This run uses the ASAP7 PDK with modified .lib files. The gates' delay, capacitance and power values were changed, so the results differ from those of the original ASAP7. The other PDK files (.lef, .gds, wire RC) are unchanged.

<file path="config.mk">
export PLATFORM = asap7
export DESIGN_NAME = rf_wr_arbiter_flat
export DESIGN_NICKNAME = d
export VERILOG_FILES = /design/src/rtl/rf_wr_arbiter_if.sv /design/src/rtl/rf_wr_arbiter.sv /design/src/flat_wrapper.sv
export SDC_FILE = /design/constraint.sdc
export NUM_CORES = 1
export LEC_CHECK = 0
export ABC_CLOCK_PERIOD_IN_PS = 205
export BUFFER_PORTS_ARGS = -buffer_cell BUFx2_ASAP7_75t_R
export CORE_MARGIN = 2
export CORE_UTILIZATION = 45
export CORNER = TC
export CTS_BUF_LIST = BUFx8_ASAP7_75t_R
export DETAILED_ROUTE_END_ITERATION = 16
export PLACE_DENSITY = 0.75
export SYNTH_ARGS = -nofsm -noshare
export SYNTH_HDL_FRONTEND = slang
export SYNTH_SLANG_ARGS = --single-unit
export TC_NLDM_LIB_FILES = /design/modified/asap7sc7p5t_AO_RVT_TT_nldm_211120.lib /design/modified/asap7sc7p5t_INVBUF_RVT_TT_nldm_220122.lib /design/modified/asap7sc7p5t_OA_RVT_TT_nldm_211120.lib /design/modified/asap7sc7p5t_SIMPLE_RVT_TT_nldm_211120.lib /design/modified/asap7sc7p5t_SEQ_RVT_TT_nldm_220123.lib
</file>
<file path="constraint.sdc">
# times in ps, capacitances in fF
create_clock -name clk -period 205 [get_ports clk]
set_input_delay 30.75 -clock clk [delete_from_list [all_inputs] [get_ports clk]]
set_output_delay 30.75 -clock clk [all_outputs]
set_load 1 [all_outputs]
</file>
<file path="src/rtl/rf_wr_arbiter_if.sv">
// Register-file write-port bundle shared by the requesters and the arbiter.
// The master side drives requests and per-requester write payloads. The slave
// side (the arbiter) returns the one-hot grant and the registered write port.
interface rf_wr_arbiter_if #(
  parameter int NREQ   = 4,
  parameter int ADDR_W = 4,
  parameter int DATA_W = 16
);
  logic [NREQ-1:0]        req;
  logic [NREQ-1:0]        lock;
  logic [NREQ*ADDR_W-1:0] wr_addr;
  logic [NREQ*DATA_W-1:0] wr_data;
  logic [NREQ-1:0]        gnt;
  logic                   rf_we;
  logic [ADDR_W-1:0]      rf_addr;
  logic [DATA_W-1:0]      rf_data;
  logic                   busy;

  modport master (
    output req, lock, wr_addr, wr_data,
    input  gnt, rf_we, rf_addr, rf_data, busy
  );

  modport slave (
    input  req, lock, wr_addr, wr_data,
    output gnt, rf_we, rf_addr, rf_data, busy
  );
endinterface

</file>
<file path="src/rtl/rf_wr_arbiter.sv">
// Round-robin arbiter for the single register-file write port.
// A granted requester that holds lock keeps the port for up to MAX_BURST
// consecutive writes. After that it is forced back into arbitration with the
// lowest priority. Every write-port output comes straight from a flop.
module rf_wr_arbiter #(
  parameter int NREQ      = 4,
  parameter int ADDR_W    = 4,
  parameter int DATA_W    = 16,
  parameter int MAX_BURST = 4
) (
  input  logic              clk,
  input  logic              rst,
  rf_wr_arbiter_if.slave    bus
);

  localparam int PTR_W = (NREQ > 1) ? $clog2(NREQ) : 1;
  localparam int CNT_W = $clog2(MAX_BURST + 1);
  localparam logic [CNT_W-1:0] CNT_MAX  = CNT_W'(MAX_BURST);
  localparam logic [PTR_W-1:0] PTR_LAST = PTR_W'(NREQ - 1);

  typedef enum logic {IDLE, GRANT} state_t;

  state_t            r_state;
  state_t            w_nextState;
  logic [PTR_W-1:0]  r_ptr;
  logic [PTR_W-1:0]  w_nextPtr;
  logic [CNT_W-1:0]  r_burstCnt;
  logic [CNT_W-1:0]  w_nextCnt;
  logic [NREQ-1:0]   r_gnt;
  logic [NREQ-1:0]   w_nextGnt;
  logic              r_we;
  logic              w_nextWe;
  logic [ADDR_W-1:0] r_addr;
  logic [ADDR_W-1:0] w_nextAddr;
  logic [DATA_W-1:0] r_data;
  logic [DATA_W-1:0] w_nextData;

  logic [ADDR_W-1:0] w_addrArr [NREQ];
  logic [DATA_W-1:0] w_dataArr [NREQ];
  logic              w_found;
  logic [PTR_W-1:0]  w_winner;
  logic [PTR_W-1:0]  w_ownerIdx;
  logic              w_continue;

  // Split the flattened payload buses into one address/data entry per requester
  always_comb begin
    for (int k = 0; k < NREQ; k++) begin
      w_addrArr[k] = bus.wr_addr[k*ADDR_W +: ADDR_W];
      w_dataArr[k] = bus.wr_data[k*DATA_W +: DATA_W];
    end
  end

  // Round-robin search: lowest request at or above ptr wins, otherwise lowest below ptr
  always_comb begin
    w_found  = 1'b0;
    w_winner = '0;
    for (int k = NREQ - 1; k >= 0; k--) begin
      if (bus.req[k] && (k < int'(r_ptr))) begin
        w_found  = 1'b1;
        w_winner = PTR_W'(k);
      end
    end
    for (int k = NREQ - 1; k >= 0; k--) begin
      if (bus.req[k] && (k >= int'(r_ptr))) begin
        w_found  = 1'b1;
        w_winner = PTR_W'(k);
      end
    end
  end

  // Encode the index of the requester that currently owns the port
  always_comb begin
    w_ownerIdx = '0;
    for (int k = 0; k < NREQ; k++) begin
      if (r_gnt[k]) w_ownerIdx = PTR_W'(k);
    end
  end

  // A burst continues only for the granted requester, and only while it still requests, locks and has budget left
  assign w_continue = (r_state == GRANT) && (|(r_gnt & bus.req & bus.lock)) &&
                      (r_burstCnt < CNT_MAX);

  // State register: the FSM returns to IDLE as soon as reset asserts
  always_ff @(posedge clk or negedge rst) begin
    if (!rst) r_state <= IDLE;
    else      r_state <= w_nextState;
  end

  // Next state: stay granted while a burst continues or any requester is pending
  always_comb begin
    w_nextState = IDLE;
    if (w_continue || w_found) w_nextState = GRANT;
  end

  // Next write-port values: reload the owner on a burst, load a new winner, or go idle holding address/data
  always_comb begin
    w_nextGnt  = r_gnt;
    w_nextWe   = r_we;
    w_nextAddr = r_addr;
    w_nextData = r_data;
    w_nextPtr  = r_ptr;
    w_nextCnt  = r_burstCnt;
    if (w_continue) begin
      w_nextAddr = w_addrArr[w_ownerIdx];
      w_nextData = w_dataArr[w_ownerIdx];
      w_nextCnt  = r_burstCnt + CNT_W'(1);
    end else if (w_found) begin
      w_nextGnt  = NREQ'(1) << w_winner;
      w_nextWe   = 1'b1;
      w_nextAddr = w_addrArr[w_winner];
      w_nextData = w_dataArr[w_winner];
      w_nextPtr  = (w_winner == PTR_LAST) ? '0 : w_winner + PTR_W'(1);
      w_nextCnt  = CNT_W'(1);
    end else begin
      w_nextGnt = '0;
      w_nextWe  = 1'b0;
    end
  end

  // Write-port and arbitration registers; reset drops the write enable immediately mid-burst
  always_ff @(posedge clk or negedge rst) begin
    if (!rst) begin
      r_gnt      <= '0;
      r_we       <= 1'b0;
      r_addr     <= '0;
      r_data     <= '0;
      r_ptr      <= '0;
      r_burstCnt <= '0;
    end else begin
      r_gnt      <= w_nextGnt;
      r_we       <= w_nextWe;
      r_addr     <= w_nextAddr;
      r_data     <= w_nextData;
      r_ptr      <= w_nextPtr;
      r_burstCnt <= w_nextCnt;
    end
  end

  assign bus.gnt     = r_gnt;
  assign bus.rf_we   = r_we;
  assign bus.rf_addr = r_addr;
  assign bus.rf_data = r_data;
  assign bus.busy    = |r_gnt;

endmodule

</file>
<file path="src/flat_wrapper.sv">
// flat-port wrapper written by rule: the top's interface ports become plain ports
module rf_wr_arbiter_flat 
#(
  parameter int NREQ      = 4,
  parameter int ADDR_W    = 4,
  parameter int DATA_W    = 16,
  parameter int MAX_BURST = 4
)
  (clk, rst, bus_req, bus_lock, bus_wr_addr, bus_wr_data, bus_gnt, bus_rf_we, bus_rf_addr, bus_rf_data, bus_busy);
  rf_wr_arbiter_if #(.NREQ(NREQ), .ADDR_W(ADDR_W), .DATA_W(DATA_W)) bus_i ();
  input  logic clk;
  input  logic rst;
  input wire logic [$bits(bus_i.req)-1:0] bus_req;
  input wire logic [$bits(bus_i.lock)-1:0] bus_lock;
  input wire logic [$bits(bus_i.wr_addr)-1:0] bus_wr_addr;
  input wire logic [$bits(bus_i.wr_data)-1:0] bus_wr_data;
  output wire logic [$bits(bus_i.gnt)-1:0] bus_gnt;
  output wire logic [$bits(bus_i.rf_we)-1:0] bus_rf_we;
  output wire logic [$bits(bus_i.rf_addr)-1:0] bus_rf_addr;
  output wire logic [$bits(bus_i.rf_data)-1:0] bus_rf_data;
  output wire logic [$bits(bus_i.busy)-1:0] bus_busy;
  assign bus_i.req = bus_req;
  assign bus_i.lock = bus_lock;
  assign bus_i.wr_addr = bus_wr_addr;
  assign bus_i.wr_data = bus_wr_data;
  assign bus_gnt = bus_i.gnt;
  assign bus_rf_we = bus_i.rf_we;
  assign bus_rf_addr = bus_i.rf_addr;
  assign bus_rf_data = bus_i.rf_data;
  assign bus_busy = bus_i.busy;
  rf_wr_arbiter #(.NREQ(NREQ), .ADDR_W(ADDR_W), .DATA_W(DATA_W), .MAX_BURST(MAX_BURST)) u_core (.clk(clk), .rst(rst), .bus(bus_i));
endmodule
</file>
<file path="asap7_excerpts/config.mk">
# Some lines of asap7/config.mk
# The design's config.mk overrides what is set with ?=.
export DONT_USE_CELLS          = *x1p*_ASAP7* *xp*_ASAP7*
export DONT_USE_CELLS          += SDF* ICG*
export IO_PLACER_H             ?= M4
export IO_PLACER_V             ?= M5
export PLACE_DENSITY ?= 0.60
export MIN_ROUTING_LAYER       ?= M2
export MIN_CLK_ROUTING_LAYER   ?= M4
export MAX_ROUTING_LAYER       ?= M7
</file>
<file path="asap7_excerpts/tech.lef">
# Some lines of asap7/lef/asap7_tech_1x_201209.lef
LAYER M2
  TYPE ROUTING ;
  DIRECTION HORIZONTAL ;
  WIDTH 0.018 ;
  PITCH 0.045 0.036 ;
END M2
LAYER M3
  TYPE ROUTING ;
  DIRECTION VERTICAL ;
  PITCH 0.036 ;
  WIDTH 0.018 ;
END M3
LAYER M4
  TYPE ROUTING ;
  DIRECTION HORIZONTAL ;
  PITCH 0.048 ;
  WIDTH 0.024 ;
END M4
LAYER M5
  TYPE ROUTING ;
  DIRECTION VERTICAL ;
  PITCH 0.048 ;
  WIDTH 0.024 ;
END M5
LAYER M6
  TYPE ROUTING ;
  DIRECTION HORIZONTAL ;
  PITCH 0.064 ;
  WIDTH 0.032 ;
END M6
LAYER M7
  TYPE ROUTING ;
  DIRECTION VERTICAL ;
  PITCH 0.064 ;
  WIDTH 0.032 ;
  TYPE ROUTING ;
  DIRECTION VERTICAL ;
END M7
# Some lines of asap7/lef/asap7sc7p5t_28_R_1x_220121a.lef
SITE asap7sc7p5t
  CLASS CORE ;
  SIZE 0.054 BY 0.270 ;
END asap7sc7p5t
</file>
<file path="asap7_excerpts/setRC.tcl">
# Some lines of asap7/setRC.tcl
# Resistance in kohm and capacitance in fF, per um of wire. Final timing uses extracted values instead.
set_layer_rc -layer M2 -resistance 4.62311E-02 -capacitance 1.84542E-01
set_layer_rc -layer M3 -resistance 3.63251E-02 -capacitance 1.53955E-01
set_layer_rc -layer M4 -resistance 2.03083E-02 -capacitance 1.89434E-01
set_layer_rc -layer M5 -resistance 1.93005E-02 -capacitance 1.71593E-01
set_layer_rc -layer M6 -resistance 1.18619E-02 -capacitance 1.76146E-01
set_layer_rc -layer M7 -resistance 1.25311E-02 -capacitance 1.47030E-01
set_wire_rc -signal -resistance 3.23151E-02 -capacitance 1.73323E-01
set_wire_rc -clock -resistance 5.13971E-02 -capacitance 1.44549E-01
</file>
<file path="asap7_excerpts/modified/cells.lib">
/* modified .lib (not the original values) */
/* Excerpt of the modified library that the flow read. Cells: for some kinds of gate, the type with
   the most total area after synthesis of the first run. Some cells of the worst setup path after
   synthesis of the first run are included. Some of that path's arcs have their delay table, with
   only the index points near the path's slews and loads. Of an arc's conditions, only those that
   set its delay on the path are kept. The other tables are samples, cut to their first index
   points. Units and nominal conditions, the same in each file, are given once. Everything else is
   left out. */
/* /design/modified/asap7sc7p5t_AO_RVT_TT_nldm_211120.lib (modified) */
library (asap7sc7p5t_AO_RVT_TT_nldm_211120) {
  delay_model : table_lookup;
  capacitive_load_unit (1,ff);
  leakage_power_unit : "1pW";
  time_unit : "1ps";
  voltage_unit : "1V";
  input_threshold_pct_fall : 50;
  input_threshold_pct_rise : 50;
  nom_voltage : 0.7;
  output_threshold_pct_fall : 50;
  output_threshold_pct_rise : 50;
  slew_lower_threshold_pct_fall : 10;
  slew_lower_threshold_pct_rise : 10;
  slew_upper_threshold_pct_fall : 90;
  slew_upper_threshold_pct_rise : 90;
  lu_table_template (delay_template_7x7_x1) {
    variable_1 : input_net_transition;
    variable_2 : total_output_net_capacitance;
  }
  power_lut_template (power_template_7x7_x1) {
    variable_1 : input_transition_time;
    variable_2 : total_output_net_capacitance;
  }
  cell (AO21x1_ASAP7_75t_R) {
    area : 0.08748;
    leakage_power () {
      value : 86.1464;
    }
    pin (Y) {
      direction : output;
      function : "(A1 * A2) + (B)";
      internal_power () {
        related_pin : "B";
        when : "(!A1 * !A2)";
        rise_power (power_template_7x7_x1) {
          index_1 ("5, 10, 20");
          index_2 ("0.72, 1.44");
          values ( \
            "0.0626646, 0.0651781", \
            "0.0600854, 0.0624569", \
            "0.0575583, 0.059557" \
          );
        }
      }
    }
    pin (A1) {
      direction : input;
      capacitance : 0.417019;
    }
    pin (A2) {
      direction : input;
      capacitance : 0.427515;
    }
    pin (B) {
      direction : input;
      capacitance : 0.428053;
    }
  }
  cell (AO33x2_ASAP7_75t_R) {
    area : 0.1458;
    pin (Y) {
      direction : output;
      function : "(A1 * A2 * A3) + (B1 * B2 * B3)";
      timing () {
        related_pin : "B3";
        timing_sense : positive_unate;
        timing_type : combinational;
        when : "(A1 * A2 * !A3 * B1 * B2)";
        cell_fall (delay_template_7x7_x1) {
          index_1 ("5, 10, 20");
          index_2 ("1.44, 2.88");
          values ( \
            "40.4985, 44.6951", \
            "41.9136, 46.1126", \
            "44.8901, 49.099" \
          );
        }
      }
    }
    pin (A1) {
      direction : input;
      capacitance : 0.369515;
    }
    pin (A2) {
      direction : input;
      capacitance : 0.321725;
    }
    pin (A3) {
      direction : input;
      capacitance : 0.346624;
    }
    pin (B1) {
      direction : input;
      capacitance : 0.394084;
    }
    pin (B2) {
      direction : input;
      capacitance : 0.350916;
    }
    pin (B3) {
      direction : input;
      capacitance : 0.366776;
    }
  }
}
/* /design/modified/asap7sc7p5t_INVBUF_RVT_TT_nldm_220122.lib (modified) */
library (asap7sc7p5t_INVBUF_RVT_TT_nldm_211120) {
  lu_table_template (delay_template_7x7_x1) {
    variable_1 : input_net_transition;
    variable_2 : total_output_net_capacitance;
  }
  cell (BUFx12f_ASAP7_75t_R) {
    area : 0.26244;
    pin (Y) {
      direction : output;
      function : "A";
      timing () {
        related_pin : "A";
        timing_sense : positive_unate;
        timing_type : combinational;
        cell_fall (delay_template_7x7_x1) {
          index_1 ("10, 20");
          index_2 ("5.76, 11.52");
          values ( \
            "18.8463, 21.3078", \
            "22.4874, 24.9399" \
          );
        }
      }
    }
    pin (A) {
      direction : input;
      capacitance : 2.24916;
    }
  }
  cell (BUFx2_ASAP7_75t_R) {
    area : 0.0729;
    leakage_power () {
      value : 60.0274;
    }
    pin (Y) {
      direction : output;
      function : "A";
    }
    pin (A) {
      direction : input;
      capacitance : 0.512908;
    }
  }
  cell (INVx1_ASAP7_75t_R) {
    area : 0.04374;
    leakage_power () {
      value : 41.9502;
    }
    pin (Y) {
      direction : output;
      function : "!A";
    }
    pin (A) {
      direction : input;
      capacitance : 0.595131;
    }
  }
  cell (INVx4_ASAP7_75t_R) {
    area : 0.08748;
    pin (Y) {
      direction : output;
      function : "!A";
      timing () {
        related_pin : "A";
        timing_sense : negative_unate;
        timing_type : combinational;
        cell_fall (delay_template_7x7_x1) {
          index_1 ("40, 80");
          index_2 ("2.88, 5.76, 11.52");
          values ( \
            "10.6576, 14.6202, 20.4887", \
            "13.874, 19.3588, 27.5054" \
          );
        }
      }
    }
    pin (A) {
      direction : input;
      capacitance : 2.24299;
    }
  }
}
/* /design/modified/asap7sc7p5t_OA_RVT_TT_nldm_211120.lib (modified) */
library (asap7sc7p5t_OA_RVT_TT_nldm_211120) {
  lu_table_template (delay_template_7x7_x1) {
    variable_1 : input_net_transition;
    variable_2 : total_output_net_capacitance;
  }
  cell (OA22x2_ASAP7_75t_R) {
    area : 0.1458;
    leakage_power () {
      value : 83.9665;
    }
    pin (Y) {
      direction : output;
      function : "(A1 * B1) + (A1 * B2) + (A2 * B1) + (A2 * B2)";
    }
    pin (A1) {
      direction : input;
      capacitance : 0.448733;
    }
    pin (A2) {
      direction : input;
      capacitance : 0.480408;
    }
    pin (B1) {
      direction : input;
      capacitance : 0.410125;
    }
    pin (B2) {
      direction : input;
      capacitance : 0.45482;
    }
  }
  cell (OA33x2_ASAP7_75t_R) {
    area : 0.1458;
    pin (Y) {
      direction : output;
      function : "(A1 * B1) + (A1 * B2) + (A1 * B3) + (A2 * B1) + (A2 * B2) + (A2 * B3) + (A3 * B1) + (A3 * B2) + (A3 * B3)";
      timing () {
        related_pin : "A1";
        timing_sense : positive_unate;
        timing_type : combinational;
        when : "(!A2 * !A3 * B1 * B2 * B3)";
        cell_fall (delay_template_7x7_x1) {
          index_1 ("5, 10, 20");
          index_2 ("1.44, 2.88");
          values ( \
            "32.3512, 35.7422", \
            "33.2606, 36.6577", \
            "34.8215, 38.2017" \
          );
        }
      }
    }
    pin (A1) {
      direction : input;
      capacitance : 0.422917;
    }
    pin (A2) {
      direction : input;
      capacitance : 0.398381;
    }
    pin (A3) {
      direction : input;
      capacitance : 0.451362;
    }
    pin (B1) {
      direction : input;
      capacitance : 0.450067;
    }
    pin (B2) {
      direction : input;
      capacitance : 0.434171;
    }
    pin (B3) {
      direction : input;
      capacitance : 0.479756;
    }
  }
}
/* /design/modified/asap7sc7p5t_SIMPLE_RVT_TT_nldm_211120.lib (modified) */
library (asap7sc7p5t_SIMPLE_RVT_TT_nldm_211120) {
  lu_table_template (delay_template_7x7_x1) {
    variable_1 : input_net_transition;
    variable_2 : total_output_net_capacitance;
  }
  power_lut_template (power_template_7x7_x1) {
    variable_1 : input_transition_time;
    variable_2 : total_output_net_capacitance;
  }
  cell (AND3x1_ASAP7_75t_R) {
    area : 0.08748;
    leakage_power () {
      value : 41.3116;
    }
    pin (Y) {
      direction : output;
      function : "(A * B * C)";
      timing () {
        related_pin : "A";
        timing_sense : positive_unate;
        timing_type : combinational;
        cell_rise (delay_template_7x7_x1) {
          index_1 ("5, 10");
          index_2 ("0.72, 1.44");
          values ( \
            "14.6751, 17.2094", \
            "15.5433, 18.1092" \
          );
        }
      }
      internal_power () {
        related_pin : "C";
        rise_power (power_template_7x7_x1) {
          index_1 ("5, 10, 20");
          index_2 ("0.72, 1.44, 2.88");
          values ( \
            "0.0586514, 0.0612098, 0.0639597", \
            "0.0567227, 0.0591639, 0.0619302", \
            "0.0538793, 0.0560942, 0.0574683" \
          );
        }
      }
    }
    pin (A) {
      direction : input;
      capacitance : 0.636935;
    }
    pin (B) {
      direction : input;
      capacitance : 0.597256;
    }
    pin (C) {
      direction : input;
      capacitance : 0.596473;
    }
  }
  cell (NAND2x1_ASAP7_75t_R) {
    area : 0.08748;
    leakage_power () {
      value : 58.3907;
    }
    pin (Y) {
      direction : output;
      function : "(!A) + (!B)";
      timing () {
        related_pin : "A";
        timing_sense : negative_unate;
        timing_type : combinational;
        cell_rise (delay_template_7x7_x1) {
          index_1 ("5, 10, 20");
          index_2 ("0.72, 1.44, 2.88");
          values ( \
            "7.99037, 10.2728, 14.7246", \
            "9.31123, 11.6686, 16.1055", \
            "12.128, 14.441, 18.9328" \
          );
        }
      }
    }
    pin (A) {
      direction : input;
      capacitance : 0.980281;
    }
    pin (B) {
      direction : input;
      capacitance : 0.980428;
    }
  }
  cell (NOR2x1_ASAP7_75t_R) {
    area : 0.08748;
    leakage_power () {
      value : 36.1076;
    }
    pin (Y) {
      direction : output;
      function : "(!A * !B)";
      timing () {
        related_pin : "A";
        timing_sense : negative_unate;
        timing_type : combinational;
        cell_rise (delay_template_7x7_x1) {
          index_1 ("5, 10, 20");
          index_2 ("0.72, 1.44, 2.88");
          values ( \
            "9.49606, 12.3667, 18.0219", \
            "11.0345, 13.9278, 19.6124", \
            "13.4771, 16.6966, 22.4117" \
          );
        }
      }
    }
    pin (A) {
      direction : input;
      capacitance : 0.700952;
    }
    pin (B) {
      direction : input;
      capacitance : 0.712026;
    }
  }
  cell (OR3x1_ASAP7_75t_R) {
    area : 0.08748;
    leakage_power () {
      value : 41.4903;
    }
    pin (Y) {
      direction : output;
      function : "(A) + (B) + (C)";
      timing () {
        related_pin : "A";
        timing_sense : positive_unate;
        timing_type : combinational;
        cell_fall (delay_template_7x7_x1) {
          index_1 ("5, 10");
          index_2 ("0.72, 1.44, 2.88");
          values ( \
            "24.9734, 28.4602, 34.2219", \
            "25.982, 29.4699, 35.2132" \
          );
        }
      }
    }
    pin (A) {
      direction : input;
      capacitance : 0.514613;
    }
    pin (B) {
      direction : input;
      capacitance : 0.481164;
    }
    pin (C) {
      direction : input;
      capacitance : 0.481413;
    }
  }
  cell (TIEHIx1_ASAP7_75t_R) {
    area : 0.04374;
    leakage_power () {
      value : 0.464721;
    }
    pin (H) {
      direction : output;
      function : "1";
    }
  }
  cell (XNOR2x2_ASAP7_75t_R) {
    area : 0.16038;
    leakage_power () {
      value : 167.941;
    }
    pin (Y) {
      direction : output;
      function : "(A * B) + (!A * !B)";
      timing () {
        related_pin : "A";
        timing_sense : positive_unate;
        timing_type : combinational;
        when : "B";
        cell_rise (delay_template_7x7_x1) {
          index_1 ("5, 10");
          index_2 ("1.44, 2.88");
          values ( \
            "16.0878, 18.8028", \
            "16.936, 19.6507" \
          );
        }
      }
    }
    pin (A) {
      direction : input;
      capacitance : 1.00183;
    }
    pin (B) {
      direction : input;
      capacitance : 0.968558;
    }
  }
}
/* /design/modified/asap7sc7p5t_SEQ_RVT_TT_nldm_220123.lib (modified) */
library (asap7sc7p5t_SEQ_RVT_TT_nldm_220123) {
  lu_table_template (delay_template_7x7) {
    variable_1 : input_net_transition;
    variable_2 : total_output_net_capacitance;
  }
  power_lut_template (passive_power_template_7x1) {
    variable_1 : input_transition_time;
  }
  cell (DFFASRHQNx1_ASAP7_75t_R) {
    area : 0.37908;
    leakage_power () {
      value : 184.675;
    }
    pin (QN) {
      direction : output;
      function : "IQN";
      timing () {
        related_pin : "CLK";
        timing_sense : non_unate;
        timing_type : rising_edge;
        cell_rise (delay_template_7x7) {
          index_1 ("5, 10");
          index_2 ("1.44, 2.88, 5.76, 11.52");
          values ( \
            "40.0955, 46.1511, 56.1672, 73.4048", \
            "41.3189, 47.3786, 57.3953, 74.6331" \
          );
        }
      }
    }
    pin (CLK) {
      direction : input;
      capacitance : 0.490673;
      internal_power () {
        when : "(!D * !RESETN * !SETN * !QN)";
        rise_power (passive_power_template_7x1) {
          index_1 ("5, 10, 20");
          values ( \
            "0.208271, 0.206004, 0.202198" \
          );
        }
      }
    }
    pin (D) {
      direction : input;
      capacitance : 0.59538;
    }
    pin (RESETN) {
      direction : input;
      capacitance : 0.784177;
    }
    pin (SETN) {
      direction : input;
      capacitance : 1.14422;
    }
    ff (IQN,IQNN) {
      clear : "!SETN";
      clocked_on : "CLK";
      next_state : "!D";
      preset : "!RESETN";
    }
  }
}
</file>
# results with the modified .lib
-- After elaboration in Yosys (flattened, before gate mapping)
Cells that the tools add are included.
- reduce and logical (&&, ||, !) cells: 13
- magnitude comparators: 9
- eq/ne operators: 1
- mux-type cells: 39
- shift operators: 1
- bitwise operators: 5
- add/subtract/negate cells: 2
- operator list (cell ; number):
    16-bit two-way mux ; 6
    16-bit binary-select mux with 2-bit select ; 2
    4-bit two-way mux ; 7
    2-bit two-way mux ; 10
    4-bit binary-select mux with 2-bit select ; 2
    1-bit two-way mux ; 10
    4-bit bitwise AND ; 2
    1-bit logical AND ; 8
    4-bit OR reduction ; 2
    3-bit >= comparator (second input constant) ; 2
    3-bit two-way mux ; 2
    2-bit NOT with 3-bit output ; 2
    1-bit by 2-bit >= comparator with 1-bit output (first input constant) ; 2
    1-bit by 2-bit less-than comparator with 1-bit output (first input constant) ; 2
    1-bit by 2-bit << shifter with 4-bit output (first input constant) ; 1
    3-bit by 1-bit adder with 3-bit output (second input constant) ; 1
    3-bit less-than comparator (second input constant) ; 1
    2-bit by 1-bit adder with 2-bit output (second input constant) ; 1
    2-bit equality test (second input constant) ; 1
    2-bit >= comparator (first input constant) ; 1
    2-bit less-than comparator (first input constant) ; 1
    2-bit AND reduction ; 1
    2-bit nonzero test ; 1
    1-bit logical OR ; 1
    1-bit NOT ; 1
- output and inout port bits: 26
- word-level logic and storage cells: 77
- register bits after elaboration: 31
- bits of input ports: 90

-- Longest topological paths before layout
Gate-level depths: netlist of the first run.
- word-level depth: 15
- gate-level depth with buffers: 8
- depth with buffers taken out: 5

-- Worst setup path after synthesis of the first run
No wires, ideal clock.
- path type: register to register
- from: register u_core.r_gnt[3] (netlist: u_core.bus.gnt[3])
- to: register u_core.r_data[10] (netlist: u_core.bus.rf_data[10])
- setup time: 6.2 ps
- period minus slack after synthesis: 229.0 ps
- arrival time: 222.8 ps
- data required time: 198.8 ps
- cell stages (with the launch flop): 8
- buffers on the path: 2
- setup slack: -24.0 ps
- path through: DFFASRHQNx1 -> INVx4 -> AO33x2 -> OA21x2 -> BUFx12f -> BUFx12f -> OR3x1 -> OA33x2
- longest elaborated chain between the ends: 6
- elaborated cells on any way between the ends: 12
- classes of those cells: mux (5); bitwise (3); reduce/logical (4)
- RTL lines (element ; line ; RTL):
    start, declared ; rf_wr_arbiter.sv:29 ; logic [NREQ-1:0] r_gnt;
    start signal, assigned ; rf_wr_arbiter.sv:130 ; r_gnt <= w_nextGnt;
    2-bit two-way mux / 4-bit bitwise AND (equally long branches) ; rf_wr_arbiter.sv:75, rf_wr_arbiter.sv:80 ;
    2-bit NOT with 3-bit output (not written as such) / 4-bit bitwise AND (equally long branches) ; rf_wr_arbiter.sv:105, rf_wr_arbiter.sv:80 ;
    16-bit binary-select mux with 2-bit select / 4-bit OR reduction (equally long branches) ; rf_wr_arbiter.sv:105, rf_wr_arbiter.sv:80 ;
    16-bit two-way mux (not written as such) / 1-bit logical AND (equally long branches) (2 in series) ; rf_wr_arbiter.sv:105, rf_wr_arbiter.sv:80 ;
    16-bit two-way mux / 2-bit nonzero test (equally long branches) ; n/a ;
    end signal, assigned ; rf_wr_arbiter.sv:133 ; r_data <= w_nextData;
    end, declared ; rf_wr_arbiter.sv:35 ; logic [DATA_W-1:0] r_data;
Several ways; a longest one is shown, not always the timed one. The select of a mux whose other input is x is not followed.
A chain may end at the register's enable or synchronous reset.

-- Worst setup path in the final report of the first run
Same ends and word-level chain as after synthesis.

-- Cells and area after synthesis of the first run, for the excerpt's cell types
- instances and area (cell ; number ; area (um^2)):
    DFFASRHQNx1 ; 31 ; 11.751
    AND3x1 ; 62 ; 5.424
    AO21x1 ; 49 ; 4.287
    OA22x2 ; 20 ; 2.916
    OA33x2 ; 20 ; 2.916
    BUFx2 ; 37 ; 2.697
    OR3x1 ; 23 ; 2.012
    NOR2x1 ; 21 ; 1.837
    INVx1 ; 33 ; 1.443
    BUFx12f ; 3 ; 0.787
    AO33x2 ; 2 ; 0.292
    NAND2x1 ; 2 ; 0.175
    XNOR2x2 ; 1 ; 0.160
    INVx4 ; 1 ; 0.087
    TIEHIx1 ; 1 ; 0.044
    other types (16) ; 95 ; 10.235
    total ; 401 ; 47.064

-- Cell delays on the worst setup path before layout of the first run
No wires, ideal clock.
- path type: register to register
- launch clock arrival: 0.0 ps
- arc by arc (cell ; arc ; transitions ; input transition (ps) ; load (fF) ; arc delay (ps) ; arrival at the output (ps)):
    DFFASRHQNx1 ; CLK to QN ; rise to rise ; 0.0 ; 5.67 ; 54.6 ; 54.6
    INVx4 ; A to Y ; rise to fall ; 44.4 ; 1.77 ; 9.4 ; 64.1
    AO33x2 ; B3 to Y ; fall to fall ; 10.4 ; 1.26 ; 41.5 ; 105.6
    OA21x2 ; A2 to Y ; fall to fall ; 14.8 ; 2.25 ; 22.6 ; 128.1
    BUFx12f ; A to Y ; fall to fall ; 11.1 ; 8.43 ; 20.4 ; 148.5
    BUFx12f ; A to Y ; fall to fall ; 10.7 ; 5.13 ; 18.8 ; 167.3
    OR3x1 ; A to Y ; fall to fall ; 8.5 ; 0.42 ; 24.2 ; 191.6
    OA33x2 ; A1 to Y ; fall to fall ; 9.7 ; 0.59 ; 31.2 ; 222.8
- arrival time: 222.8 ps
- data required time: 198.8 ps
- setup slack: -24.0 ps

# results with the modified .lib
==> metrics.txt, run 1 <==
gr usage total=0.09031; max-slew violation count=0; combinational share of power=0.690; first-pass GRT wire length=2335 µm; grt M2 use=0.1932; share of cells above drive strength 1=0.4901; Reg clk slew, reported paths=16 ps; DRT iter0 DRCs=144; startpoint types=flop; Post-Syn Area=47.06 µm²; GR Util M4=0.03990; Reg area=11.75 µm²; crit path max fanout=13; First-pass DRT Iterations=4; core area=101.4 µm²; CP Class=flop to flop; Flop pwr share=0.195; main area contributors after synthesis=DFFASRHQNx1 (25%), AND3x1 (12%), AO21x1 (9.1%); Via density=7.877; Worst Hold Class=primary input to asynchronous set/reset pin; Area Growth Syn to Fin=30.51%; Nets=642; CP Depth=6; Worst-Skew Late Latency=49 ps; Die Area=202.4 µm²; top cell type's share of synthesized area=0.2497; cell-internal power=884.3 µW; Finished Core Util=0.6057; Max Cap Violations=0; Crit path buffers/inverters=2; GP Congestion=0.5696; maximum clock rate=4532 MHz; M3 Track Usage GR=0.1779; sequential area share after synthesis=0.2497; GR Overflow Total=0; RSZ-0062 raised after global routing=true; number of setup violations in the final report=27; Worst path slowest cell=DFFASRHQNx1; Synth Register Bits=31; Arrival @ worst endpoint=265 ps; Final HPWL DP=1105 µm; CTS tree=built; placed inst area=58.48 µm²; Final Skew=2.224 ps; post-synthesis xor/xnor area fraction=0.003408; CTS root buf=BUFx8; Clock Sinks=31; R2R setup slack=-16 ps; Final TNS setup=-342.7 ps; total number of vias=4939; failing checks=negative setup slack; CTS Buf Count=5; Power Dens Cells=24720 nW/µm²; Main synth FF type=DFFASRHQNx1; relative slew slack=0.4419; most common cell after layout, fill and taps aside=BUFx2; Max H-tree Level=2; routed len/inst=2.494 µm; Die Height=14.23 µm; Compound-Gate Fraction of Synth Area=0.3668; crit-path leading delay family=compound AO/OA/AOI/OAI gates; Die W=14.23 µm; Top Usage Layer GRT=M2; switching power=634.3 µW; largest family of logic cells by synthesized area=compound AO/OA/AOI/OAI gates; Max Buffers Root-to-Sink=2; std cell rows=37; simple-gate share of the synthesized area=0.2537; post-route worst setup slack=-15.66 ps; Syn. warnings=1; WL final=1564 µm; asr flop ratio synth=1.000; clock power share=0.115; worst r2r path cells=6; # diodes=0; worst reg2reg path endpoint=u_core.bus.rf_data[10]; worst ir drop on vdd=8.088 mV; Initial Util=0.4641; Cells after Synth=401; IO Pins=116; reg-to-reg startpoint=u_core.bus.gnt[3]; Post-Syn Area per Cell=0.1174 µm²; crit path cell chain=BUFx6f > INVx4 > AO33x2 > OA21x2 > OR3x1 > OA33x2; Worst Tran Pin Value=178.6 ps; number of global-route vias before repair=4416; Crit. End Element=flop; Leakage=24.98 nW; IO buf count=115; Worst Setup SP=u_core.bus.gnt[3]; post-route cell area=61.43 µm²; Yosys cell types=31; Crit path largest cell delay=45 ps; leading area contributor after synthesis=DFFASRHQNx1; status=finished, violations left; most frequent cells in the layout=BUFx2 (113), AND3x1 (62), AO21x1 (48), INVx1 (33); post-route clock period utilization=1.076; Antenna Nets Post-Route=0; number of fillers in the final layout=580; largest net degree at the start of global routing=32; Min Hold Slack=14.00 ps; Multi-input gate area=29.76 µm²; min Tclk post-route=220.7 ps; drt drc=0; adder-cell share of the synthesized area=0; Worst Setup EP=u_core.bus.rf_data[10]; Hold Vio Cnt, Final=0; CP Data Required Time=250 ps; Switching Share=0.4177
what timing repair did:
item / 4_1_cts / 5_1_grt
endpoints found under the setup margin: 27 / 29
pin swaps: 5 / 1
gates resized for setup: 12 / 9
hold buffers: 0 / 0
setup buffers: 4 / 3
cloned: 4 / 0
registers in the layout (all words and copies together), names as in the netlist:
| register | flops |
|---|---|
| u_core.r_ptr | 2 |
| u_core.bus.rf_we | 1 |
| u_core.bus.rf_data | 16 |
| u_core.bus.gnt | 4 |
| u_core.bus.rf_addr | 4 |
| u_core.r_burstCnt | 3 |
| u_core.r_state | 1 |
layout make-up:
type                            instances  area share
Tap cell                               74     0.03513
Clock inverter                          1   0.0007121
Inverter                               35     0.02635
Tie cell                               31     0.02207
Timing Repair Buffer                  160      0.2200
Clock buffer                            7     0.01994
Sequential cell                        31      0.1913
Multi-Input combinational cell        288      0.4845
worst reg2reg max path: stages (launching register included):
cell         delay (ps)
DFFASRHQNx1          45
BUFx6f               21
INVx4                 5
AO33x2               42
OA21x2               33
OR3x1                38
OA33x2               32
per-stage QoR:
| stage | total power, mW | std cells | setup WS, ps |
|---|---|---|---|
| after CTS | 1.489 | 624 | -16.55 |
| final | 1.519 | 627 | -15.66 |
| after global placement | 1.251 | 608 | -17.93 |
| after floorplan | 1.041 | 431 | -20.56 |
| after detailed placement | 1.265 | 608 | -19.32 |
| after global routing | 1.579 | 627 | -21.61 |
power groups by stage:
stage / Combinational [mW] / Sequential [mW] / Clock [mW]
floorplan: 0.748 / 0.293 / 0
global placement: 0.952 / 0.299 / 0
detailed placement: 0.966 / 0.299 / 0
CTS: 1.02 / 0.296 / 0.174
global route: 1.10 / 0.302 / 0.181
finish: 1.05 / 0.296 / 0.175
synthesized netlist by cell type (2+ instances only):
master       instances
OA21x2               5
BUFx12f              3
AND4x1               2
DFFASRHQNx1         31
BUFx2               37
OA22x2              20
AOI21x1              3
AND3x1              62
BUFx3                6
OA33x2              20
NOR2x1              21
OR3x1               23
AO21x1              49
AO32x1              21
AND2x2              24
INVx1               33
AO33x2               2
NAND2x1              2
BUFx6f               2
OA211x2             22
OAI21x1              3
worst min-delay path by stage:
stage | startpoint | to | slack, ps | depth (start not counted)
finish | rst | u_core.bus.rf_data[2] | 14 | 1
floorplan | rst | u_core.bus.gnt[0] | 16 | 0
global route | rst | u_core.bus.rf_data[2] | 19 | 1
CTS | rst | u_core.bus.rf_data[2] | 23 | 1
global placement | u_core.r_burstCnt[0] | u_core.r_burstCnt[0] | 52 | 1
detailed placement | u_core.r_burstCnt[2] | u_core.r_burstCnt[2] | 54 | 2
cell families after synthesis:
kind of cell | count (synthesis)
DFF | 31
and+or+nand+nor | 136
other | 1
buffers and inverters | 83
AOI/OAI and AO/OA | 149
xor gates and xnor gates | 1
routing by layer:
metal  wire length (µm)  vias to the layer above
M7                    0                        -
M6                    0                        0
M5                   89                        0
M4                  256                       73
M3                  714                      496
M2                  504                     2581
M1                    -                     1789
(Power assumes the default switching activity.)
==> run 2, diff against run 1 <==
--- a/config.mk
+++ b/config.mk
@@ -6,13 +6,13 @@
 export NUM_CORES = 1
 export LEC_CHECK = 0
 export ABC_CLOCK_PERIOD_IN_PS = 205
-export BUFFER_PORTS_ARGS = -buffer_cell BUFx2_ASAP7_75t_R
+export BUFFER_PORTS_ARGS = -buffer_cell BUFx3_ASAP7_75t_R
 export CORE_MARGIN = 2
 export CORE_UTILIZATION = 45
 export CORNER = TC
 export CTS_BUF_LIST = BUFx8_ASAP7_75t_R
 export DETAILED_ROUTE_END_ITERATION = 16
-export PLACE_DENSITY = 0.75
+export PLACE_DENSITY_LB_ADDON = 0.05
 export SYNTH_ARGS = -nofsm -noshare
 export SYNTH_HDL_FRONTEND = slang
 export SYNTH_SLANG_ARGS = --single-unit
# results with the modified .lib
==> metrics.txt, run 2 (synthesis gave the netlist of run 1 again) <==
status=finished, violations left; failing checks=negative setup slack; Initial Util=0.4641; total number of vias=4918; number of setup violations in the final report=26; combinational share of power=0.691; M4 Wirelength=211 µm; Worst Hold Class=primary input to asynchronous set/reset pin; CTS tree=built; Area Growth Syn to Fin=32.31%; Leakage=26.09 nW; most frequent cells in the layout=BUFx3 (138), AND3x1 (62), AO21x1 (48), INVx1 (32); Via density=7.919; crit path max fanout=8; Final TNS setup=-413.7 ps; startpoint types=flop; largest net degree at the start of global routing=32; RSZ-0062 raised after global routing=true; gr usage total=0.09364; number of global-route vias before repair=4551; Max Cap Violations=0; max reg flops=16; IO buf count=115; relative slew slack=0.6381; Die Height=14.23 µm; Worst path slowest cell=DFFASRHQNx1; Max Buffers Root-to-Sink=2; Nets=636; Crit path largest cell delay=61 ps; Final Skew=2.274 ps; CTS root buf=BUFx8; IO Pins=116; CP Data Required Time=251 ps; max-slew violation count=0; Clock Sinks=31; Flop pwr share=0.196; Final HPWL DP=1113 µm; min Tclk post-route=224.9 ps; maximum clock rate=4447 MHz; post-route clock period utilization=1.097; switching power=645.3 µW; Arrival @ worst endpoint=270 ps; Max H-tree Level=2; GP Congestion=0.5819; CTS Buf Count=5; WL final=1604 µm; post-route worst setup slack=-19.86 ps; cell-internal power=878.1 µW; Crit. End Element=flop; Crit path buffers/inverters=1; Die Area=202.4 µm²; First-pass DRT Iterations=4; Reg clk slew, reported paths=16 ps; routed len/inst=2.583 µm; Worst-Skew Late Latency=50 ps; std cell rows=37; most common cell after layout, fill and taps aside=BUFx3; first-pass GRT wire length=2392 µm; share of cells above drive strength 1=0.4863; Switching Share=0.4236; Worst Tran Pin Value=115.8 ps; DRT M2 WL=551 µm; crit-path leading delay family=compound AO/OA/AOI/OAI gates; CP Class=flop to flop; Hold Vio Cnt, Final=0; drt drc=0; routed length on M3=755 µm; Antenna Nets Post-Route=0; placed cells=608; # diodes=0; crit path cell chain=AND2x2 > AO21x1 > AO221x2 > BUFx6f > AND3x1 > OA33x2; Die W=14.23 µm; worst ir drop on vdd=7.634 mV; core area=101.4 µm²; GR Overflow Total=0; Power Dens Cells=24460 nW/µm²; DRT iter0 DRCs=123; Finished Layout Cells=621; clock power share=0.113
-- run 2: area by class of cell --
class	count	area, µm²
clock buffer	6	1.050
clock inverter	2	0.1458
fill	619	39.15
inverter	35	1.618
multi-input combinational	286	29.52
sequential	31	11.75
tap	74	2.158
tie	31	1.356
timing repair buffer	156	14.67
-- run 2: metrics by stage --
stage / util / hold slack (ps) / worst slack, ps / total power, mW / cell area (µm²)
2_1_floorplan: - / 15.72 / -20.56 / 1.041 / 48.67
3_3_place_gp: 0.5920 / 52.87 / -15.29 / 1.298 / 60.04
3_5_place_dp: 0.5920 / 52.54 / -16.94 / 1.306 / 60.04
4_1_cts: 0.6117 / 6.414 / -15.99 / 1.516 / 62.04
5_1_grt: 0.6140 / 3.616 / -23.27 / 1.586 / 62.27
6_report: 0.6140 / 4.640 / -19.86 / 1.523 / 62.27
-- run 2: layer usage --
metal / vias to the layer above / share of wire / track usage
M3: 458 / 0.47 / 0.1899
M2: 2608 / 0.34 / 0.1952
M1: 1773 / - / -
M5: 0 / 0.054 / 0.03578
M4: 79 / 0.13 / 0.03514
M7: - / 0 / 0
M6: 0 / 0 / 0
-- run 2: power groups by stage --
stage	registers, mW	logic [mW]	clock network (mW)
after CTS	0.298	1.04	0.173
after global routing	0.304	1.10	0.178
after floorplan	0.293	0.748	0
final	0.298	1.05	0.172
after detailed placement	0.299	1.01	0
after global placement	0.299	0.999	0
-- run 2: what timing repair did --
item                       4_1_cts  5_1_grt
setup buffers                    3        0
gates resized for setup         16        5
pin swaps                        7        1
gates cloned                     2        1
setup endpoints to repair       26       28
hold buffers                     0        0
-- run 2: worst paths after layout --
path                                          to                  from  slack [ps]  cells past startpoint
max in group asynchronous  u_core.bus.rf_data[5]                   rst         176                      1
min reg2reg                 u_core.r_burstCnt[0]  u_core.r_burstCnt[0]          53                      1
max reg2reg                u_core.bus.rf_data[4]       u_core.r_ptr[1]         -20                      6
max                        u_core.bus.rf_data[4]       u_core.r_ptr[1]         -20                      6
min                             u_core.bus.rf_we                   rst           5                      1
min in group clk           u_core.bus.rf_data[8]       bus_wr_data[24]          21                      3
==> run 3, diff against run 2 <==
--- a/config.mk
+++ b/config.mk
@@ -10,8 +10,9 @@
 export CORE_MARGIN = 2
 export CORE_UTILIZATION = 45
 export CORNER = TC
-export CTS_BUF_LIST = BUFx8_ASAP7_75t_R
+export CTS_BUF_LIST = BUFx4_ASAP7_75t_R
 export DETAILED_ROUTE_END_ITERATION = 16
+export GPL_ROUTABILITY_DRIVEN = 0
 export PLACE_DENSITY_LB_ADDON = 0.05
 export SYNTH_ARGS = -nofsm -noshare
 export SYNTH_HDL_FRONTEND = slang
# results with the modified .lib
==> metrics.txt, run 3 (synthesis gave the netlist of run 1 again) <==
drt drc=0; Worst-Skew Late Latency=59 ps; Worst Hold Class=primary input to flop; Crit path buffers/inverters=2; worst ir drop on vdd=7.165 mV; reg-to-reg startpoint=u_core.r_ptr[1]; Final Skew=3.249 ps; R2R setup slack=-20 ps; # diodes=0; Nets=649; Crit. End Element=flop; max-slew violation count=0; Reg clk slew, reported paths=24 ps; Arrival @ worst endpoint=280 ps; CP Depth=6; DRT M2 WL=563 µm; Worst path slowest cell=DFFASRHQNx1; DRT iter0 DRCs=157; max reg flops=16; CP Class=flop to flop; status=finished, violations left; std cell rows=37; maximum clock rate=4435 MHz; Via density=8.005; IO Pins=116; Worst Setup EP=u_core.bus.rf_data[3]; worst reg2reg path endpoint=u_core.bus.rf_data[3]; number of global-route vias before repair=4616; crit path max fanout=10; Finished Layout Cells=634; min Tclk post-route=225.5 ps; Max H-tree Level=2; largest net degree at the start of global routing=32; M4 Wirelength=224 µm; Max Buffers Root-to-Sink=2; routed len/inst=2.644 µm; Crit path largest cell delay=62 ps; number of setup violations in the final report=26; share of cells above drive strength 1=0.5000; Worst Tran Pin Value=118.5 ps; post-route worst setup slack=-20.48 ps; routed length on M3=802 µm; Antenna Nets Post-Route=0; Reg area=11.75 µm²; Leakage=26.56 nW; Multi-input gate area=29.63 µm²; relative slew slack=0.6295; post-route clock period utilization=1.100; Final HPWL DP=1113 µm; Max Cap Violations=0; Die W=14.23 µm; crit-path leading delay family=compound AO/OA/AOI/OAI gates; worst r2r path cells=6; GR Overflow Total=0; RSZ-0062 raised after global routing=true; Worst Setup SP=u_core.r_ptr[1]; crit path cell chain=INVx2 > AO21x2 > BUFx6f > AO32x1 > OR3x1 > OA33x2; post-route cell area=63.00 µm²; most common cell after layout, fill and taps aside=BUFx3; Die Area=202.4 µm²; gr usage total=0.09530; placed inst area=60.04 µm²; most frequent cells in the layout=BUFx3 (146), AND3x1 (62), AO21x1 (48); startpoint types=flop; CTS tree=built; CTS Buf Count=5; Worst Hold Depth=3; CTS root buf=BUFx4; failing checks=negative setup slack; Hold Vio Cnt, Final=0; CP Data Required Time=260 ps; Initial Util=0.4641; first-pass GRT wire length=2432 µm; Finished Core Util=0.6212; Area Growth Syn to Fin=33.86%; WL final=1676 µm; IO buf count=115; Power Dens Cells=24150 nW/µm²; total number of vias=5075; Clock Sinks=31; Die Height=14.23 µm; First-pass DRT Iterations=4; placed cells=608; number of fillers in the final layout=621; core area=101.4 µm²
## run 3: changes by cell type in the layout (fill, tap and decap cells not counted)
cell    delta
BUFx8      -6
OA21x2     +1
BUFx6f     +2
BUFx3      +8
BUFx5      -1
INVx2      +2
BUFx4      +5
BUFx2      +3
INVx1      -1
## run 3: worst min path at each step
stage	from	end	slack [ps]
2_1_floorplan	rst	u_core.bus.gnt[0]	16
4_1_cts	bus_wr_data[28]	u_core.bus.rf_data[12]	9
3_5_place_dp	u_core.r_burstCnt[0]	u_core.r_burstCnt[0]	53
6_report	bus_wr_data[24]	u_core.bus.rf_data[8]	10
3_3_place_gp	u_core.r_burstCnt[0]	u_core.r_burstCnt[0]	53
5_1_grt	bus_wr_data[15]	u_core.bus.rf_data[15]	8
## run 3: cell type report
class / instances / share of cell area
flip-flops and latches: 31 / 0.1865
inverters: 35 / 0.02592
well taps: 74 / 0.03425
clock buffers: 5 / 0.008100
repair buffers: 168 / 0.2502
clock inverters: 3 / 0.003240
multi-input cells: 287 / 0.4703
tie cells: 31 / 0.02152
## run 3: layer usage
layer,GRT usage,vias to the layer above,part of all wire
M4,0.03335,79,0.13
M2,0.2000,2710,0.34
M1,-,1801,-
M7,0,-,0
M6,0,0,0
M3,0.1945,485,0.48
M5,0.03558,0,0.051
## run 3: metrics by stage
step	hold WS (ps)	setup WS (ps)	TNS (ps)	power, mW
floorplan	15.72	-20.56	-376.6	1.041
global placement	52.87	-15.29	-313.1	1.298
detailed placement	52.54	-16.94	-344.5	1.306
CTS	9.371	-17.27	-362.8	1.478
global route	8.004	-22.85	-525.1	1.582
finish	10.01	-20.48	-417.5	1.522
## run 3: what timing repair did
action / in CTS / in global routing
endpoints found under the hold margin: 19 / 0
gates cloned: 5 / 2
hold buffers: 1 / 0
setup buffers: 3 / 8
endpoints found under the setup margin: 26 / 27
pin swaps: 10 / 3
resized for setup: 20 / 6
## run 3: where the power goes
part,total [mW],internal (mW),switching [mW]
Sequential,0.298,0.237,0.0614
Combinational,1.10,0.576,0.525
Clock,0.122,0.0453,0.0768
Total,1.52,0.858,0.663
## run 3: tightest hold or removal path, cell delays in order
cell	delay [ps]
BUFx3	15
AND3x1	9
OA33x2	27
